[config.mk]
export PLATFORM = ihp-sg13g2
export DESIGN_NAME = seq_alu_flat
export DESIGN_NICKNAME = d
export VERILOG_FILES = /design/src/rtl/seq_alu_if.sv /design/src/rtl/seq_alu.sv /design/src/flat_wrapper.sv
export SDC_FILE = /design/constraint.sdc
export NUM_CORES = 1
export LEC_CHECK = 0
export BUFFER_PORTS_ARGS = -buffer_cell sg13g2_buf_2
export CORE_UTILIZATION = 49
export CTS_CLUSTER_DIAMETER = 30
export CTS_CLUSTER_SIZE = 4
export DETAILED_ROUTE_END_ITERATION = 16
export PLACE_DENSITY = 0.65
export SYNTH_ARGS = -nofsm -noshare
export SYNTH_HDL_FRONTEND = slang
export SYNTH_SLANG_ARGS = --single-unit
export TNS_END_PERCENT = 50
[constraint.sdc]
create_clock -name clk -period 5.8 [get_ports clk]
set_input_delay 1.16 -clock clk [delete_from_list [all_inputs] [get_ports clk]]
set_output_delay 1.16 -clock clk [all_outputs]
set_load 0.02 [all_outputs]
[src/rtl/seq_alu_if.sv]
// Request/response channel of the sequential ALU: a valid/ready operation
// request (opcode, A, B) and a valid/ready result (G, ZCNV flags, illegal).
interface seq_alu_if #(
  parameter int XLEN = 32
) ();

  logic            in_valid;
  logic            in_ready;
  logic [3:0]      G_sel;
  logic [XLEN-1:0] A;
  logic [XLEN-1:0] B;
  logic            out_valid;
  logic            out_ready;
  logic [XLEN-1:0] G;
  logic [3:0]      ZCNVFlags;
  logic            illegal;

  modport master (
    output in_valid, G_sel, A, B, out_ready,
    input  in_ready, out_valid, G, ZCNVFlags, illegal
  );

  modport slave (
    input  in_valid, G_sel, A, B, out_ready,
    output in_ready, out_valid, G, ZCNVFlags, illegal
  );

endinterface

[src/rtl/seq_alu.sv]
// Handshaked integer ALU with an iterative shifter moving SHIFT_STEP bits per
// cycle; results and ZCNV flags are registered and held until consumed.
module seq_alu #(
  parameter int XLEN       = 32,
  parameter int SHIFT_STEP = 4
) (
  input  logic      clk,
  input  logic      rst_n,
  seq_alu_if.slave  bus
);

  localparam int SHW = $clog2(XLEN);
  // One extra bit so SHIFT_STEP == XLEN is still representable in compares.
  localparam int CW  = SHW + 1;
  localparam logic [CW-1:0] STEP = CW'(SHIFT_STEP);

  typedef enum logic [3:0] {
    OP_ADD  = 4'b0000,
    OP_SUB  = 4'b0001,
    OP_SLL  = 4'b0010,
    OP_SLT  = 4'b0100,
    OP_SLTU = 4'b0110,
    OP_XOR  = 4'b1000,
    OP_SRL  = 4'b1010,
    OP_SRA  = 4'b1011,
    OP_OR   = 4'b1100,
    OP_AND  = 4'b1110
  } op_e;

  typedef enum logic [1:0] {S_IDLE, S_SHIFT, S_DONE} state_e;
  typedef enum logic [1:0] {SH_LL, SH_RL, SH_RA} shift_e;

  typedef struct packed {
    logic [XLEN-1:0] g;
    logic [3:0]      flags;
    logic            illegal;
  } result_t;

  state_e          state;
  logic [XLEN-1:0] work;
  logic [CW-1:0]   remaining;
  shift_e          shift_kind;
  logic            sign;
  result_t         res_q;

  result_t         res_c;
  logic            is_shift;
  shift_e          shift_kind_c;
  logic [SHW-1:0]  shamt;
  logic [XLEN:0]   sum;
  logic [XLEN-1:0] diff;
  logic            c_flag;
  logic            v_flag;

  logic [CW-1:0]   amt;
  logic [CW-1:0]   rem_next;
  logic [XLEN-1:0] shifted;

  assign bus.in_ready  = (state == S_IDLE);
  assign bus.out_valid = (state == S_DONE);
  assign bus.G         = res_q.g;
  assign bus.ZCNVFlags = res_q.flags;
  assign bus.illegal   = res_q.illegal;

  assign shamt = bus.B[SHW-1:0];

  // Single-cycle datapath; also yields the pass-through result for shamt=0.
  always_comb begin
    // NOTE: every always_comb output gets a default first so no path can infer a latch.
    res_c        = '0;
    c_flag       = 1'b0;
    v_flag       = 1'b0;
    is_shift     = 1'b0;
    shift_kind_c = SH_LL;
    sum          = {1'b0, bus.A} + {1'b0, bus.B};
    diff         = bus.A - bus.B;
    case (bus.G_sel)
      OP_ADD: begin
        res_c.g = sum[XLEN-1:0];
        c_flag  = sum[XLEN];
        v_flag  = (bus.A[XLEN-1] == bus.B[XLEN-1]) && (sum[XLEN-1] != bus.A[XLEN-1]);
      end
      OP_SUB: begin
        res_c.g = diff;
        c_flag  = (bus.A >= bus.B);
        v_flag  = (bus.A[XLEN-1] != bus.B[XLEN-1]) && (diff[XLEN-1] != bus.A[XLEN-1]);
      end
      OP_SLT:  res_c.g = {{(XLEN-1){1'b0}}, ($signed(bus.A) < $signed(bus.B))};
      OP_SLTU: res_c.g = {{(XLEN-1){1'b0}}, (bus.A < bus.B)};
      OP_XOR:  res_c.g = bus.A ^ bus.B;
      OP_OR:   res_c.g = bus.A | bus.B;
      OP_AND:  res_c.g = bus.A & bus.B;
      OP_SLL: begin
        res_c.g  = bus.A;
        is_shift = 1'b1;
      end
      OP_SRL: begin
        res_c.g      = bus.A;
        is_shift     = 1'b1;
        shift_kind_c = SH_RL;
      end
      OP_SRA: begin
        res_c.g      = bus.A;
        is_shift     = 1'b1;
        shift_kind_c = SH_RA;
      end
      default: res_c.illegal = 1'b1;
    endcase
    res_c.flags = {(res_c.g == '0), c_flag, res_c.g[XLEN-1], v_flag};
  end

  // One iteration of the shifter: at most SHIFT_STEP positions per cycle.
  always_comb begin
    amt      = (remaining < STEP) ? remaining : STEP;
    rem_next = remaining - amt;
    case (shift_kind)
      SH_LL:   shifted = work << amt;
      SH_RL:   shifted = work >> amt;
      default: shifted = (work >> amt) | (sign ? ~({XLEN{1'b1}} >> amt) : '0);
    endcase
  end

  // NOTE: sequential state uses non-blocking assignments only, and every
  // register (including the shifter working state) is cleared by the async reset.
  always_ff @(posedge clk or negedge rst_n) begin
    if (!rst_n) begin
      state      <= S_IDLE;
      work       <= '0;
      remaining  <= '0;
      shift_kind <= SH_LL;
      sign       <= 1'b0;
      res_q      <= '0;
    end else begin
      case (state)
        S_IDLE: begin
          if (bus.in_valid) begin
            if (is_shift && (shamt != '0)) begin
              work       <= bus.A;
              remaining  <= CW'(shamt);
              shift_kind <= shift_kind_c;
              sign       <= bus.A[XLEN-1];
              state      <= S_SHIFT;
            end else begin
              res_q <= res_c;
              state <= S_DONE;
            end
          end
        end
        S_SHIFT: begin
          work      <= shifted;
          remaining <= rem_next;
          if (rem_next == '0) begin
            res_q.g       <= shifted;
            res_q.flags   <= {(shifted == '0), 1'b0, shifted[XLEN-1], 1'b0};
            res_q.illegal <= 1'b0;
            state         <= S_DONE;
          end
        end
        S_DONE: begin
          if (bus.out_ready) state <= S_IDLE;
        end
        default: state <= S_IDLE;
      endcase
    end
  end

endmodule

[src/flat_wrapper.sv]
// flat-port wrapper written by rule: the top's interface ports become plain ports
module seq_alu_flat 
#(
  parameter int XLEN       = 32,
  parameter int SHIFT_STEP = 4
)
  (clk, rst_n, bus_in_valid, bus_G_sel, bus_A, bus_B, bus_out_ready, bus_in_ready, bus_out_valid, bus_G, bus_ZCNVFlags, bus_illegal);
  seq_alu_if #(.XLEN(XLEN)) bus_i ();
  input  logic clk;
  input  logic rst_n;
  input wire logic [$bits(bus_i.in_valid)-1:0] bus_in_valid;
  input wire logic [$bits(bus_i.G_sel)-1:0] bus_G_sel;
  input wire logic [$bits(bus_i.A)-1:0] bus_A;
  input wire logic [$bits(bus_i.B)-1:0] bus_B;
  input wire logic [$bits(bus_i.out_ready)-1:0] bus_out_ready;
  output wire logic [$bits(bus_i.in_ready)-1:0] bus_in_ready;
  output wire logic [$bits(bus_i.out_valid)-1:0] bus_out_valid;
  output wire logic [$bits(bus_i.G)-1:0] bus_G;
  output wire logic [$bits(bus_i.ZCNVFlags)-1:0] bus_ZCNVFlags;
  output wire logic [$bits(bus_i.illegal)-1:0] bus_illegal;
  assign bus_i.in_valid = bus_in_valid;
  assign bus_i.G_sel = bus_G_sel;
  assign bus_i.A = bus_A;
  assign bus_i.B = bus_B;
  assign bus_i.out_ready = bus_out_ready;
  assign bus_in_ready = bus_i.in_ready;
  assign bus_out_valid = bus_i.out_valid;
  assign bus_G = bus_i.G;
  assign bus_ZCNVFlags = bus_i.ZCNVFlags;
  assign bus_illegal = bus_i.illegal;
  seq_alu #(.XLEN(XLEN), .SHIFT_STEP(SHIFT_STEP)) u_core (.clk(clk), .rst_n(rst_n), .bus(bus_i));
endmodule
[ihp-sg13g2_excerpts/config.mk]
# From ihp-sg13g2/config.mk (excerpt)
# A value set with ?= is a default, which the design's own settings replace.
export DONT_USE_CELLS += \
sg13g2_lgcp_1 \
sg13g2_sighold \
sg13g2_slgcp_1 \
sg13g2_dfrbp_2
export MIN_ROUTING_LAYER    ?= Metal2
export MAX_ROUTING_LAYER    ?= Metal5
[ihp-sg13g2_excerpts/tech.lef]
# From ihp-sg13g2/lef/sg13g2_tech.lef (excerpt)
LAYER Metal1
  TYPE ROUTING ;
  DIRECTION HORIZONTAL ;
  PITCH 0.42 ;
  WIDTH 0.16 ;
END Metal1
LAYER Metal2
  TYPE ROUTING ;
  DIRECTION VERTICAL ;
  PITCH 0.48 ;
  WIDTH 0.20 ;
END Metal2
LAYER Metal3
  TYPE ROUTING ;
  DIRECTION HORIZONTAL ;
  PITCH 0.42 ;
  WIDTH 0.20 ;
END Metal3
LAYER Metal4
  TYPE ROUTING ;
  DIRECTION VERTICAL ;
  PITCH 0.48 ;
  WIDTH 0.20 ;
END Metal4
LAYER Metal5
  TYPE ROUTING ;
  DIRECTION HORIZONTAL ;
  PITCH 0.42 ;
  WIDTH 0.20 ;
END Metal5
# From ihp-sg13g2/lef/sg13g2_stdcell.lef (excerpt)
SITE CoreSite
  CLASS CORE ;
  SIZE 0.48 BY 3.78 ;
END CoreSite
[ihp-sg13g2_excerpts/setRC.tcl]
# From ihp-sg13g2/setRC.tcl (excerpt)
# Resistance in kohm and capacitance in pF, per um of wire. Final timing uses extracted values instead.
set_layer_rc -layer Metal2 -resistance 2.53519E-03 -capacitance 1.69121E-04
set_layer_rc -layer Metal3 -resistance 1.54329E-03 -capacitance 1.82832E-04
set_layer_rc -layer Metal4 -resistance 6.31424E-04 -capacitance 1.66454E-04
set_layer_rc -layer Metal5 -resistance 6.84051E-04 -capacitance 8.57431E-05
set_wire_rc -signal -resistance 2.07259E-03 -capacitance 1.73072E-04
set_wire_rc -clock -resistance 2.48603E-03 -capacitance 1.44812E-04
[ihp-sg13g2_excerpts/cells.lib]
/* Excerpt of the cell library that the flow read, with its values unchanged. Cells: for some kinds
   of gate, the type with the most instances after synthesis of run 1. Some cells of the worst setup
   path after synthesis of run 1 are included. Delay tables are given for some arcs of that path,
   cut to the rows and columns near its slews and loads. Where several tables fit an arc's edges,
   the slowest sets its delay; tables that set no delay on this path are left out. Further tables
   are examples, with their first few index points only. Everything else is left out. */
/* ihp-sg13g2/lib/sg13g2_stdcell_typ_1p20V_25C.lib */
library (sg13g2_stdcell_typ_1p20V_25C) {
  delay_model : table_lookup;
  capacitive_load_unit (1,pf);
  leakage_power_unit : "1pW";
  time_unit : "1ns";
  voltage_unit : "1V";
  nom_temperature : 25;
  nom_voltage : 1.2;
  operating_conditions (sg13g2_stdcell_typ_1p20V_25C) {
    process : 1;
    temperature : 25;
    voltage : 1.2;
  }
  power_lut_template (POWER_7x7ds1) {
    variable_1 : input_transition_time;
    variable_2 : total_output_net_capacitance;
  }
  lu_table_template (TIMING_DELAY_7x7ds1) {
    variable_1 : input_net_transition;
    variable_2 : total_output_net_capacitance;
  }
  cell (sg13g2_a21oi_1) {
    area : 9.072;
    cell_leakage_power : 114.477;
    pin (Y) {
      direction : "output";
      function : "!((A1*A2)+B1)";
    }
    pin (A1) {
      direction : "input";
      capacitance : 0.00301392;
    }
    pin (A2) {
      direction : "input";
      capacitance : 0.00304949;
    }
    pin (B1) {
      direction : "input";
      capacitance : 0.00287829;
    }
  }
  cell (sg13g2_a221oi_1) {
    area : 14.5152;
    pin (Y) {
      direction : "output";
      function : "!((A1*A2)+(B1*B2)+C1)";
      timing () {
        related_pin : "A2";
        timing_sense : negative_unate;
        timing_type : combinational;
        when : "(A1 * !B1 * !B2 * !C1)";
        cell_fall (TIMING_DELAY_7x7ds1) {
          index_1 ("0.0966, 0.174");
          index_2 ("0.001, 0.0234, 0.039");
          values ( \
            "0.0883934, 0.192661, 0.25844", \
            "0.112074, 0.226075, 0.293782" \
          );
        }
      }
    }
    pin (A1) {
      direction : "input";
      capacitance : 0.00296655;
    }
    pin (A2) {
      direction : "input";
      capacitance : 0.00300247;
    }
    pin (B1) {
      direction : "input";
      capacitance : 0.00292453;
    }
    pin (B2) {
      direction : "input";
      capacitance : 0.00302059;
    }
    pin (C1) {
      direction : "input";
      capacitance : 0.0028559;
    }
  }
  cell (sg13g2_buf_16) {
    area : 45.36;
    pin (X) {
      direction : "output";
      function : "A";
      timing () {
        related_pin : "A";
        timing_sense : positive_unate;
        timing_type : combinational;
        cell_rise (TIMING_DELAY_7x7ds1) {
          index_1 ("0.0186, 0.0966, 0.174");
          index_2 ("0.001, 0.3744");
          values ( \
            "0.0559696, 0.129942", \
            "0.09361, 0.168776", \
            "0.118026, 0.195208" \
          );
        }
      }
    }
    pin (A) {
      direction : "input";
      capacitance : 0.0170499;
    }
  }
  cell (sg13g2_nand2_1) {
    area : 7.2576;
    cell_leakage_power : 81.2456;
    pin (Y) {
      direction : "output";
      function : "!(A*B)";
    }
    pin (A) {
      direction : "input";
      capacitance : 0.00288593;
    }
    pin (B) {
      direction : "input";
      capacitance : 0.00297812;
    }
  }
  cell (sg13g2_nand3_1) {
    area : 9.072;
    pin (Y) {
      direction : "output";
      function : "!(A*B*C)";
      timing () {
        related_pin : "A";
        timing_sense : negative_unate;
        timing_type : combinational;
        cell_fall (TIMING_DELAY_7x7ds1) {
          index_1 ("0.0186, 0.0966");
          index_2 ("0.001, 0.0234, 0.039");
          values ( \
            "0.0439296, 0.180243, 0.273306", \
            "0.0694206, 0.217081, 0.310674" \
          );
        }
      }
    }
    pin (A) {
      direction : "input";
      capacitance : 0.00287977;
    }
    pin (B) {
      direction : "input";
      capacitance : 0.00300949;
    }
    pin (C) {
      direction : "input";
      capacitance : 0.00297917;
    }
  }
  cell (sg13g2_nor2b_2) {
    area : 12.7008;
    pin (Y) {
      direction : "output";
      function : "!(A+!B_N)";
      timing () {
        related_pin : "A";
        timing_sense : negative_unate;
        timing_type : combinational;
        cell_fall (TIMING_DELAY_7x7ds1) {
          index_1 ("0.0186, 0.0966");
          index_2 ("0.001, 0.0468, 0.078");
          values ( \
            "0.0200522, 0.0762119, 0.112291", \
            "0.0392955, 0.122412, 0.161426" \
          );
        }
      }
    }
    pin (A) {
      direction : "input";
      capacitance : 0.00567165;
    }
    pin (B_N) {
      direction : "input";
      capacitance : 0.00268047;
    }
  }
  cell (sg13g2_o21ai_1) {
    area : 9.072;
    cell_leakage_power : 126.64;
    pin (Y) {
      direction : "output";
      function : "!((A1+A2)*B1)";
      timing () {
        related_pin : "A1";
        timing_sense : negative_unate;
        timing_type : combinational;
        cell_rise (TIMING_DELAY_7x7ds1) {
          index_1 ("0.0186, 0.0966, 0.174");
          index_2 ("0.001, 0.0234");
          values ( \
            "0.0668415, 0.223627", \
            "0.0953483, 0.256032", \
            "0.113884, 0.283765" \
          );
        }
      }
      internal_power () {
        related_pin : "B1";
        rise_power (POWER_7x7ds1) {
          index_1 ("0.0186, 0.0966, 0.174");
          index_2 ("0.001, 0.0234");
          values ( \
            "0.00172614, 0.00224959", \
            "0.00156982, 0.00200902", \
            "0.00172095, 0.00186158" \
          );
        }
      }
    }
    pin (A1) {
      direction : "input";
      capacitance : 0.00337155;
    }
    pin (A2) {
      direction : "input";
      capacitance : 0.0033406;
    }
    pin (B1) {
      direction : "input";
      capacitance : 0.00320963;
    }
  }
  cell (sg13g2_or4_1) {
    area : 14.5152;
    pin (X) {
      direction : "output";
      function : "(A+B+C+D)";
      timing () {
        related_pin : "B";
        timing_sense : positive_unate;
        timing_type : combinational;
        cell_fall (TIMING_DELAY_7x7ds1) {
          index_1 ("0.0186, 0.0966, 0.174");
          index_2 ("0.001, 0.0234");
          values ( \
            "0.181325, 0.268258", \
            "0.207851, 0.294941", \
            "0.227657, 0.315357" \
          );
        }
      }
    }
    pin (A) {
      direction : "input";
      capacitance : 0.00258785;
    }
    pin (B) {
      direction : "input";
      capacitance : 0.00249715;
    }
    pin (C) {
      direction : "input";
      capacitance : 0.00246439;
    }
    pin (D) {
      direction : "input";
      capacitance : 0.00238229;
    }
  }
}
## After elaboration in Yosys (flattened, before gate mapping)

Index checks and enable logic that the tools add are counted.
W data, S select, Z words.

- Flip-flop bits (word level): 80
- Bits of input ports: 72
- Word-level logic and storage cells: 85
- Output and inout port bits: 39

- Reduce and logical (&&, ||, !) cells: 17
- Bitwise gates (word level): 5
- Equal/unequal tests: 21
- Multiplexer cells: 24
- Shift-type cells: 3
- $add $sub $neg: 3
- Magnitude comparators: 4

Operators by type and width:

| operator | count |
|---|---|
| $pmux W32 S8 | 1 |
| $pmux W32 S2 | 2 |
| $mux W37 | 3 |
| $mux W32 | 3 |
| $pmux W37 S2 | 1 |
| $logic_not A32 Y1 | 2 |
| $lt A32 B32 Y1 | 2 |
| $or A32 B32 Y32 | 2 |
| $add A32 B32 Y33 | 1 |
| $and A32 B32 Y32 | 1 |
| $ge A32 B32 Y1 | 1 |
| $not A32 Y32 | 1 |
| $shl A32 B6 Y32 | 1 |
| $shr A32 B6 Y32 | 1 |
| $shr A32 B6 Y32 const A | 1 |
| $sub A32 B32 Y32 | 1 |
| $xor A32 B32 Y32 | 1 |
| $eq A4 B4 Y1 const B | 5 |
| $mux W6 | 3 |
| $pmux W6 S2 | 1 |
| $reduce_or A10 Y1 | 1 |
| $reduce_and A3 Y1 | 3 |
| $eq A4 B3 Y1 const B | 2 |
| $mux W2 | 4 |
| 22 further kinds | 33 |

## Logic depth before layout (Yosys ltp)

Gate-level depths: netlist of run 1.

- Depth in word-level cells: 10
- Mapped depth: 19

## Worst setup path before layout of run 1

Ideal clock, no wire load.

- Kind: input -> register
- From: input bus_A[1]
- To: register u_core.res_q (netlist bit u_core.bus.ZCNVFlags[3])
- Slack: 2511 ps
- Setup time: 129 ps
- Stages on the path: 19
- Arrival: 3160 ps
- Cells stage by stage: buf_16 -> nor2b_2 -> buf_8 -> a221oi_1 -> a221oi_1 -> buf_4 -> o21ai_1 -> buf_4 -> a21o_2 -> buf_8 -> nand3_1 -> a221oi_1 -> o21ai_1 -> buf_4 -> o21ai_1 -> o21ai_1 -> or4_1 -> or3_1 -> o21ai_1

- Cells in the longest elaborated chain, start to end: 6
- Elaborated cells between the ends (all ways): 12
- Those cells by class: 2 x add/sub; 2 x order compare; 4 x mux; 3 x bitwise; 1 x reduce/logical

RTL lines:

| item | line | RTL |
|---|---|---|
| from (decl) | flat_wrapper.sv:13 | `input wire logic [$bits(bus_i.A)-1:0] bus_A;` |
| $add A32 B32 Y33, or another cell as far along | seq_alu.sv:75 | `sum = {1'b0, bus.A} + {1'b0, bus.B};` |
| $pmux W32 S8 * | seq_alu.sv:77 | `case (bus.G_sel)` |
| $logic_not A32 Y1 * | seq_alu.sv:109 | `res_c.flags = {(res_c.g == '0), c_flag, res_c.g[XLEN-1], v_flag};` |
| $mux W37 * | seq_alu.sv:137 | `if (is_shift && (shamt != '0)) begin` |
| $mux W37 * | seq_alu.sv:136 | `if (bus.in_valid) begin` |
| $pmux W37 S2 * | seq_alu.sv:134 | `case (state)` |
| to (signal assigned) | seq_alu.sv:144 | `res_q <= res_c;` |
| to (decl) | seq_alu.sv:44 | `result_t res_q;` |

Every way passes the cells marked *; elsewhere a longest branch is shown, timed or not. The select of a mux whose other input is x is not followed.
A chain may end at the register's enable or synchronous reset.

## Final worst setup path of run 1

Same ends and word-level chain as after synthesis.

## The excerpt's cells in the synthesized netlist of run 1

Cells by type:

| library cell | count | area (µm²) |
|---|---|---|
| o21ai_1 | 222 | 2014.0 |
| nand2_1 | 195 | 1415.2 |
| a21oi_1 | 184 | 1669.2 |
| nand3_1 | 63 | 571.5 |
| a221oi_1 | 60 | 870.9 |
| or4_1 | 7 | 101.6 |
| nor2b_2 | 4 | 50.8 |
| buf_16 | 2 | 90.7 |
| types not in the excerpt (32) | 1183 | 16190.1 |
| all cells | 1920 | 22974.2 |

## Cell delays on the worst setup path before layout of run 1

Ideal clock, no wire load.

- Kind: input -> register
- Input arrival: 1.1600 ns

Arc by arc:

| library cell | arc | edges | input transition (ns) | fanout | load capacitance (pF) | cell delay (ns) | output arrival (ns) |
|---|---|---|---|---|---|---|---|
| buf_16 | A->X | rise->rise | 0.0000 | 10 | 0.0354 | 0.0538 | 1.2138 |
| nor2b_2 | A->Y | rise->fall | 0.0219 | 1 | 0.0084 | 0.0302 | 1.2439 |
| buf_8 | A->X | fall->fall | 0.0305 | 5 | 0.0142 | 0.0734 | 1.3173 |
| a221oi_1 | B2->Y | fall->rise | 0.0214 | 2 | 0.0062 | 0.1542 | 1.4715 |
| a221oi_1 | A2->Y | rise->fall | 0.1457 | 1 | 0.0036 | 0.1160 | 1.5875 |
| buf_4 | A->X | fall->fall | 0.0822 | 7 | 0.0220 | 0.1077 | 1.6952 |
| o21ai_1 | A1->Y | fall->rise | 0.0336 | 1 | 0.0039 | 0.0924 | 1.7876 |
| buf_4 | A->X | rise->rise | 0.0872 | 6 | 0.0172 | 0.1209 | 1.9086 |
| a21o_2 | A1->X | rise->rise | 0.0371 | 1 | 0.0087 | 0.1084 | 2.0169 |
| buf_8 | A->X | rise->rise | 0.0365 | 8 | 0.0271 | 0.0748 | 2.0917 |
| nand3_1 | A->Y | rise->fall | 0.0278 | 2 | 0.0058 | 0.0766 | 2.1683 |
| a221oi_1 | A1->Y | fall->rise | 0.0799 | 3 | 0.0121 | 0.2293 | 2.3976 |
| o21ai_1 | A2->Y | rise->fall | 0.2185 | 1 | 0.0036 | 0.0945 | 2.4921 |
| buf_4 | A->X | fall->fall | 0.0564 | 5 | 0.0171 | 0.0918 | 2.5839 |
| o21ai_1 | A1->Y | fall->rise | 0.0293 | 1 | 0.0035 | 0.0881 | 2.6720 |
| o21ai_1 | A1->Y | rise->fall | 0.0745 | 2 | 0.0053 | 0.0851 | 2.7570 |
| or4_1 | B->X | fall->fall | 0.0562 | 1 | 0.0023 | 0.1992 | 2.9562 |
| or3_1 | C->X | fall->fall | 0.0400 | 1 | 0.0033 | 0.1281 | 3.0843 |
| o21ai_1 | A1->Y | fall->rise | 0.0353 | 1 | 0.0014 | 0.0758 | 3.1602 |

- Arrival: 3.1602 ns
- Data required time: 5.6712 ns
- Slack: 2.5110 ns

==> results of run 1 <==
-- area by class of cell --
cell class / instances / area (um2)
clock inverters: 1 / 5.44
repair buffers: 315 / 2490
clock buffers: 17 / 749
inverters: 82 / 448
fillers: 2857 / 22000
flip-flops and latches: 79 / 3870
multi-input cells: 1490 / 16200
-- worst min-delay path by stage --
stage	end	cells after the start
detailed placement	u_core.work[3]	2
floorplan	u_core.remaining[4]	2
global route	u_core.work[14]	2
finish	u_core.work[3]	2
global placement	u_core.work[15]	2
CTS	u_core.work[21]	2
-- power by group --
group,total [mW],switching [mW],internal (mW)
clock network,0.592,0.178,0.413
logic,2.05,1.13,0.912
registers,1.23,0.157,1.07
total,3.86,1.47,2.40
-- Yosys cell counts, types with 39 or more instances --
cell | number | area (um2)
a221oi_1 | 60 | 871
a21o_1 | 45 | 572
nor2_1 | 156 | 1130
nor3_1 | 50 | 454
nand4_1 | 39 | 425
buf_1 | 180 | 1310
nor2b_1 | 41 | 372
and2_1 | 53 | 481
a21oi_1 | 184 | 1670
buf_2 | 54 | 490
nand2b_1 | 52 | 472
a22oi_1 | 42 | 456
mux4_1 | 47 | 1790
inv_1 | 81 | 441
dfrbpq_1 | 79 | 3870
o21ai_1 | 222 | 2010
mux2_1 | 72 | 1310
nand3_1 | 63 | 572
nand2_1 | 195 | 1420
-- routing by layer --
metal,global-route usage [%],vias to the layer above
Metal1,-,6959
Metal2,32.8,7007
Metal3,21.9,767
Metal4,0.618,12
Metal5,0,-
-- state kept, by name (all words and copies together), names as in the netlist --
| register | flops |
|---|---|
| u_core.bus.G | 31 |
| u_core.shift_kind | 2 |
| u_core.sign | 1 |
| u_core.state | 2 |
| u_core.remaining | 6 |
| u_core.bus.illegal | 1 |
| u_core.work | 32 |
| u_core.bus.ZCNVFlags | 4 |
-- metrics by stage --
step	hold slack, ns	utilization [%]	cells	instance area, um2	setup WS [ns]
after detailed placement	0.276	50.2	1966	23000	1.50
after floorplan	0.292	-	1920	23000	2.51
after global routing	0.303	51.9	1984	23700	1.47
after global placement	0.270	50.2	1966	23000	1.57
after CTS	0.283	51.9	1984	23700	1.81
final	0.283	51.9	1984	23700	1.74
-- critical path, delay by kind of cell --
family / cells / cell delay [ns]
compound gates: 7 / 1.73
buf+inv: 2 / 0.24
mux: 1 / 0.19
simple gates: 5 / 0.90
-- kinds of logic after synthesis --
family          after synthesis  synth area share (%)
compound gates              557                  24.5
mux                         119                  13.5
buf+inv                     351                  12.8
flops                        79                  16.8
simple gates                764                  29.1
xor+xnor                     50                  3.16
==> impl_metrics.ini, run 1 <==
[run_status]
outcome = complete, but fails checks
violations = fanout limit

[cells_and_area]
diodes = 0
syn2layout_area_growth_pct = 3.21
nets = 2057
final_common_cell = o21ai_1
drive_gt1_share_pct = 7.46
final_cell_mix = 222 x o21ai_1, 205 x buf_1, 195 x nand2_1

[route]
drc = 0
routed_via_density = 7.43
firstDrtPassIters = 5
vias = 14745
wirelength_um = 65900
ant_nets = 0
routed-wl-metal4_um = 5150
wl_metal3_um = 29800
top_layer = Metal5
drt-metal2-wl_um = 30900
drtIter0Drc = 1267
wl_per_cell_um = 33.2

[floorplan]
tap_cells = 0
io_pins = 111
start_util_pct = 50.2
chipHeight_um = 252
rows = 56
die_area_um2 = 63300
coreArea_um2 = 45700
die_w_um = 252

[yosys]
ys.flop_type = dfrbpq_1
yosysWarnings = 1
yosysUniqueCellTypes = 40
postSynthCellCount = 1920
avgSynthCellArea_um2 = 12.0
synth_nets = 1992
seq_area_frac_synth_pct = 16.8
syn-cell-area_um2 = 23000
ys_seq_elements = 79

[run]
cap_violations = 0

[min_path]
hold_start = u_core.work[3]
worstHoldPathType = reg2reg

[timing]
finClkSkew_ns = 0.0132
fmax_ghz = 0.246
relSlewSlack_pct = 72.4
rsz0062_at_grt = false
final.min_clock_period_ns = 4.06
finalHoldViolations = 0
setup_viol_count_final = 0
min_period_over_period_pct = 70.0
worstMarginPinSlew_ns = 0.691
drv_fanout = 1
final-max-slew-violation-count = 0
tns_ns = 0

[global_route]
grt_max_degree = 17
grt_pass1_vias = 14023
overflow = 0
antenna_found_initial = 0
track_usage_pct = 13.5
grt_pass1_wl_um = 99700

[clock_tree]
htreeDepth = 4
post-cts-setup-buffers = 0
clock_latency_ns = 0.30
cts_resized = 0
cts_sinks = 79
cts.path.max_buffers = 2
cts_root_buffer = buf_8
cts_buffers = 17
ctsHoldBuffers = 0
cts.clk_slew.worst_paths_ns = 0.03
cts_tree = built

[worst_setup_path]
r2r_slack_ns = 2.75
path_max_fanout = 8
worst_path_max_delay_cell = a22oi_1
cp.required_ns = 5.96
cp-startpoint = bus_A[1]
setup.worst_path.end_class = flop
critPathKind = in2reg
start_kind = primary input
reg2reg_to = u_core.bus.ZCNVFlags[3]
slowest_delay_ns = 0.36
worstPathCellList = buf_2 -> buf_1 -> a22oi_1 -> o21ai_1 -> a21o_1 -> a22oi_1 -> o21ai_1 -> nand4_1 -> nand4_1 -> mux2_1 -> a221oi_1 -> nand4_1 -> or4_1 -> or3_1 -> o21ai_1
arrival_ns = 4.22
crit_end = u_core.bus.ZCNVFlags[3]
reg2reg_from = u_core.remaining[2]
r2r_cells = 13

[pwr]
p_per_area_nw_per_um2 = 163
power_mw = 3.86
p_leak_nw = 1460
irDropWorstVdd_v = 0.00390

[placed_design]
globalplace.congestion = 0.563
dpl.hpwl_um = 54400
numPortBuffers = 110
No activity file was read; power rests on OpenSTA's default activity.
==> inputs of run 2 (changes only) <==
- clock period: 5.8 -> 3.91 ns (I/O delays scaled with it)
==> impl_metrics.ini, run 2 (same netlist as run 1, synthesis figures left out) <==
[timing]
final.min_clock_period_ns = 3.34
fmax_ghz = 0.299
rsz0062_at_grt = false
fin_ws_ns = 0.571
relSlewSlack_pct = 79.4
setup_viol_count_final = 0
min_period_over_period_pct = 85.4
finalHoldViolations = 0
fin_hold_ws_ns = 0.282
worstMarginPinSlew_ns = 0.517
tns_ns = 0
final-max-slew-violation-count = 0
drv_fanout = 1
finClkSkew_ns = 0.00742

[cells_and_area]
nFillCells = 2818
drive_gt1_share_pct = 7.61
multiInputGateArea_um2 = 16200
largest_reg_flops = 32
nets = 2070
syn2layout_area_growth_pct = 3.66
final_cell_mix = 222 x o21ai_1, 214 x buf_1, 195 x nand2_1
diodes = 0
regArea_um2 = 3870
top_register = u_core.work
fin_cells = 1997
final_common_cell = o21ai_1
finish.instance_area_um2 = 23800

[route]
wirelength_um = 65900
wl_per_cell_um = 33.0
vias = 14728
firstDrtPassIters = 5
wl_metal3_um = 31000
routed_via_density = 7.38
drc = 0
ant_nets = 0
drtIter0Drc = 1267
drt-metal2-wl_um = 30100
routed-wl-metal4_um = 4720

[worst_setup_path]
setup.worst_path.end_class = flop
worst_path_max_delay_cell = a221oi_1
path_buf_inv = 3
worstPathCellList = buf_2 -> buf_1 -> nor2b_2 -> nor2_2 -> nand3b_1 -> o21ai_1 -> buf_1 -> a21o_2 -> nand3_1 -> a221oi_1 -> o21ai_1 -> o21ai_1 -> o21ai_1 -> or4_1 -> or3_1 -> o21ai_1
cp.required_ns = 4.07
r2r_cells = 12
cp_top_family = compound AO/OA/AOI/OAI gates
path_max_fanout = 8
r2r_slack_ns = 0.85
reg2reg_from = u_core.remaining[2]
critPathKind = in2reg
arrival_ns = 3.50
cpMostUsedCell = o21ai_1
reg2reg_to = u_core.bus.ZCNVFlags[3]
slowest_delay_ns = 0.34
start_kind = primary input

[global_route]
track_usage_pct = 13.5
grt_max_degree = 17
grt_pass1_vias = 14116
overflow = 0
grt_pass1_wl_um = 99500
antenna_found_initial = 0

[pwr]
p_leak_nw = 1460
irDropWorstVdd_v = 0.0119
p_per_area_nw_per_um2 = 242

[run_status]
outcome = complete, but fails checks
violations = fanout limit

[floorplan]
die_area_um2 = 63300
start_util_pct = 50.2
chipHeight_um = 252
coreArea_um2 = 45700
io_pins = 111
rows = 56
tap_cells = 0
die_w_um = 252

[min_path]
hold_depth = 2
worstHoldPathType = reg2reg
hold_path_end = u_core.work[19]
hold_start = u_core.work[19]

[clock_tree]
ctsHoldBuffers = 0
clock_latency_ns = 0.30
post-cts-setup-buffers = 0
cts_root_buffer = buf_8
cts_sinks = 79
cts.clk_slew.worst_paths_ns = 0.03
cts_resized = 0
cts_buffers = 17
cts_tree = built
cts.path.max_buffers = 2
htreeDepth = 4

[placed_design]
pre_cts_ws_ns = 0.336
numPortBuffers = 110
globalplace.congestion = 0.550
placed_cell_area_um2 = 23100
dp.cells = 1979
dpl.hpwl_um = 54200

[run]
cap_violations = 0
## run 2: final cells by class
class	count	area share (%)
timing repair buffer	328	10.9
sequential	79	16.3
inverter	82	1.88
clock inverter	1	0.0229
multi-input combinational	1490	67.8
clock buffer	17	3.15
## run 2: how the worst max path moves through the flow
stage,start,to,depth (start not counted)
after floorplan,bus_A[1],u_core.bus.ZCNVFlags[3],19
after global placement,bus_A[0],u_core.bus.ZCNVFlags[3],15
after detailed placement,bus_A[0],u_core.bus.ZCNVFlags[3],15
after CTS,bus_A[0],u_core.bus.ZCNVFlags[3],15
after global routing,bus_B[6],u_core.bus.ZCNVFlags[3],16
final,bus_B[6],u_core.bus.ZCNVFlags[3],16
## run 2: metal layers
layer	vias up	track usage (%)	share of wire [%]
Metal1	6982	-	-
Metal2	6984	31.8	46
Metal3	737	22.5	47
Metal4	25	0.769	7.2
Metal5	-	0	0.24
## run 2: power breakdown
| part | total [mW] | switching (mW) | internal, mW |
|---|---|---|---|
| Clock | 0.893 | 0.279 | 0.613 |
| Combinational | 3.01 | 1.65 | 1.36 |
| Sequential | 1.85 | 0.266 | 1.59 |
| Total | 5.76 | 2.20 | 3.56 |
## run 2: through the flow
stage / power [mW] / util, %
2_1_floorplan: 4.00 / -
3_3_place_gp: 4.79 / 50.4
3_5_place_dp: 4.80 / 50.4
4_1_cts: 5.70 / 52.1
5_1_grt: 6.05 / 52.1
6_report: 5.76 / 52.1
## run 2: tightest hold or removal path: cells and delay by family, from the launching register on
family / cells / cell delay (ns)
AO/OA/AOI/OAI: 1 / 0.04
flip-flops: 1 / 0.17
AND/OR/NAND/NOR: 1 / 0.03
==> inputs of run 3 (changes only) <==
==> constraint.sdc (replaced) <==
create_clock -name clk -period 3.91 [get_ports clk]
set_input_delay 0.1955 -clock clk [delete_from_list [all_inputs] [get_ports clk]]
set_output_delay 0.1955 -clock clk [all_outputs]
set_load 0.02 [all_outputs]
==> impl_metrics.ini, run 3 (same netlist as run 1, synthesis figures left out) <==
[run_status]
outcome = complete, but fails checks
violations = fanout limit

[route]
drc = 0
drtIter0Drc = 1057
vias = 14733
wl_per_cell_um = 33.2
wirelength_um = 66000
drt-metal2-wl_um = 30300
ant_nets = 0
routed_via_density = 7.41
routed-wl-metal4_um = 5390
firstDrtPassIters = 5
wl_metal3_um = 30300

[floorplan]
tap_cells = 0
die_area_um2 = 63300
die_w_um = 252
chipHeight_um = 252
rows = 56
start_util_pct = 50.2
io_pins = 111
coreArea_um2 = 45700

[cells_and_area]
nFillCells = 2839
utilization_pct = 51.9
final_cell_mix = 222 x o21ai_1, 207 x buf_1, 195 x nand2_1
nets = 2061
largest_reg_flops = 32
syn2layout_area_growth_pct = 3.36
final_common_cell = o21ai_1
top_register = u_core.work
drive_gt1_share_pct = 7.55
fin_cells = 1988
diodes = 0

[min_path]
worstHoldPathType = in2async

[timing]
fin_ws_ns = 0.776
final.min_clock_period_ns = 3.13
tns_ns = 0
setup_viol_count_final = 0
worstMarginPinSlew_ns = 0.621
fmax_ghz = 0.319
relSlewSlack_pct = 75.3
rsz0062_at_grt = false
finalHoldViolations = 0
finClkSkew_ns = 0.00936
final-max-slew-violation-count = 0
drv_fanout = 1
min_period_over_period_pct = 80.2

[placed_design]
numPortBuffers = 110
pre_cts_ws_ns = 0.660
dp.cells = 1970
dpl.hpwl_um = 54000
globalplace.congestion = 0.537

[pwr]
internal-power_mw = 3.56
p_switching_mw = 2.21
seq_power_share_pct = 32.0
power_mw = 5.76
p_per_area_nw_per_um2 = 243
switching_share_pct = 38.3
power_frac_comb_pct = 52.4
clockPowerShare_pct = 15.6
p_leak_nw = 1460
irDropWorstVdd_v = 0.00666

[run]
cap_violations = 0

[clock_tree]
cts_root_buffer = buf_8
cts_buffers = 17
cts.path.max_buffers = 2
cts_sinks = 79
clock_latency_ns = 0.30
ctsHoldBuffers = 0
post-cts-setup-buffers = 0
cts_resized = 0
cts.clk_slew.worst_paths_ns = 0.03
htreeDepth = 4
cts_tree = built

[global_route]
track_usage_pct = 13.5
overflow = 0
antenna_found_initial = 0
grt_pass1_vias = 14024
grt_pass1_wl_um = 99100
grt_max_degree = 17

[worst_setup_path]
path_max_fanout = 8
arrival_ns = 3.30
setup.worst_path.end_class = flop
critPathKind = reg2reg
cp.required_ns = 4.08
r2r_slack_ns = 0.78
start_kind = flop
## run 3: worst paths after layout
kind	from	to	cells after the start
max	u_core.remaining[2]	u_core.bus.ZCNVFlags[3]	12
min	rst_n	u_core.work[30]	1
max reg2reg	u_core.remaining[2]	u_core.bus.ZCNVFlags[3]	12
min reg2reg	u_core.work[15]	u_core.work[15]	2
max in group asynchronous	rst_n	u_core.bus.G[13]	5
min in group clk	bus_out_ready	u_core.state[1]	3
## run 3: metal layers
| layer | up-vias | share of wire (%) | global-route usage [%] |
|---|---|---|---|
| Metal4 | 10 | 8.2 | 0.975 |
| Metal1 | 6966 | - | - |
| Metal5 | - | 0.044 | 0 |
| Metal2 | 6995 | 46 | 31.8 |
| Metal3 | 762 | 46 | 22.1 |
## run 3: power groups by stage
stage                     Sequential [mW]  Clock (mW)  Combinational [mW]
after floorplan                      1.75           0                2.24
after global placement               1.85           0                2.93
after detailed placement             1.85           0                2.95
after CTS                            1.84       0.900                2.98
after global routing                 1.88       0.936                3.25
final                                1.84       0.899                3.02
## run 3: metrics by stage
| step | hold slack, ns | instance area [um2] |
|---|---|---|
| 5_1_grt | 0.0512 | 23700 |
| 3_5_place_dp | 0.275 | 23000 |
| 2_1_floorplan | 0.292 | 23000 |
| 6_report | 0.0847 | 23700 |
| 4_1_cts | 0.0693 | 23700 |
| 3_3_place_gp | 0.271 | 23000 |
## run 3: worst max-delay path: stages (launching register included)
cell and delay [ns]:
dfrbpq_1 0.23, nor4_1 0.39, buf_1 0.28, and2_1 0.25, buf_1 0.20, buf_1 0.32, mux4_1 0.32, mux4_1 0.25
nor4_1 0.21, nand4_1 0.15, nor4_1 0.26, a21oi_1 0.11, o21ai_1 0.05
## run 3: cell type report
cell class / instances / area (um2) / area share [%]
Clock inverter: 1 / 5.44 / 0.0229
Timing Repair Buffer: 319 / 2520 / 10.6
Sequential cell: 79 / 3870 / 16.3
Inverter: 82 / 448 / 1.89
Multi-Input combinational cell: 1490 / 16200 / 68.0
Clock buffer: 17 / 749 / 3.16
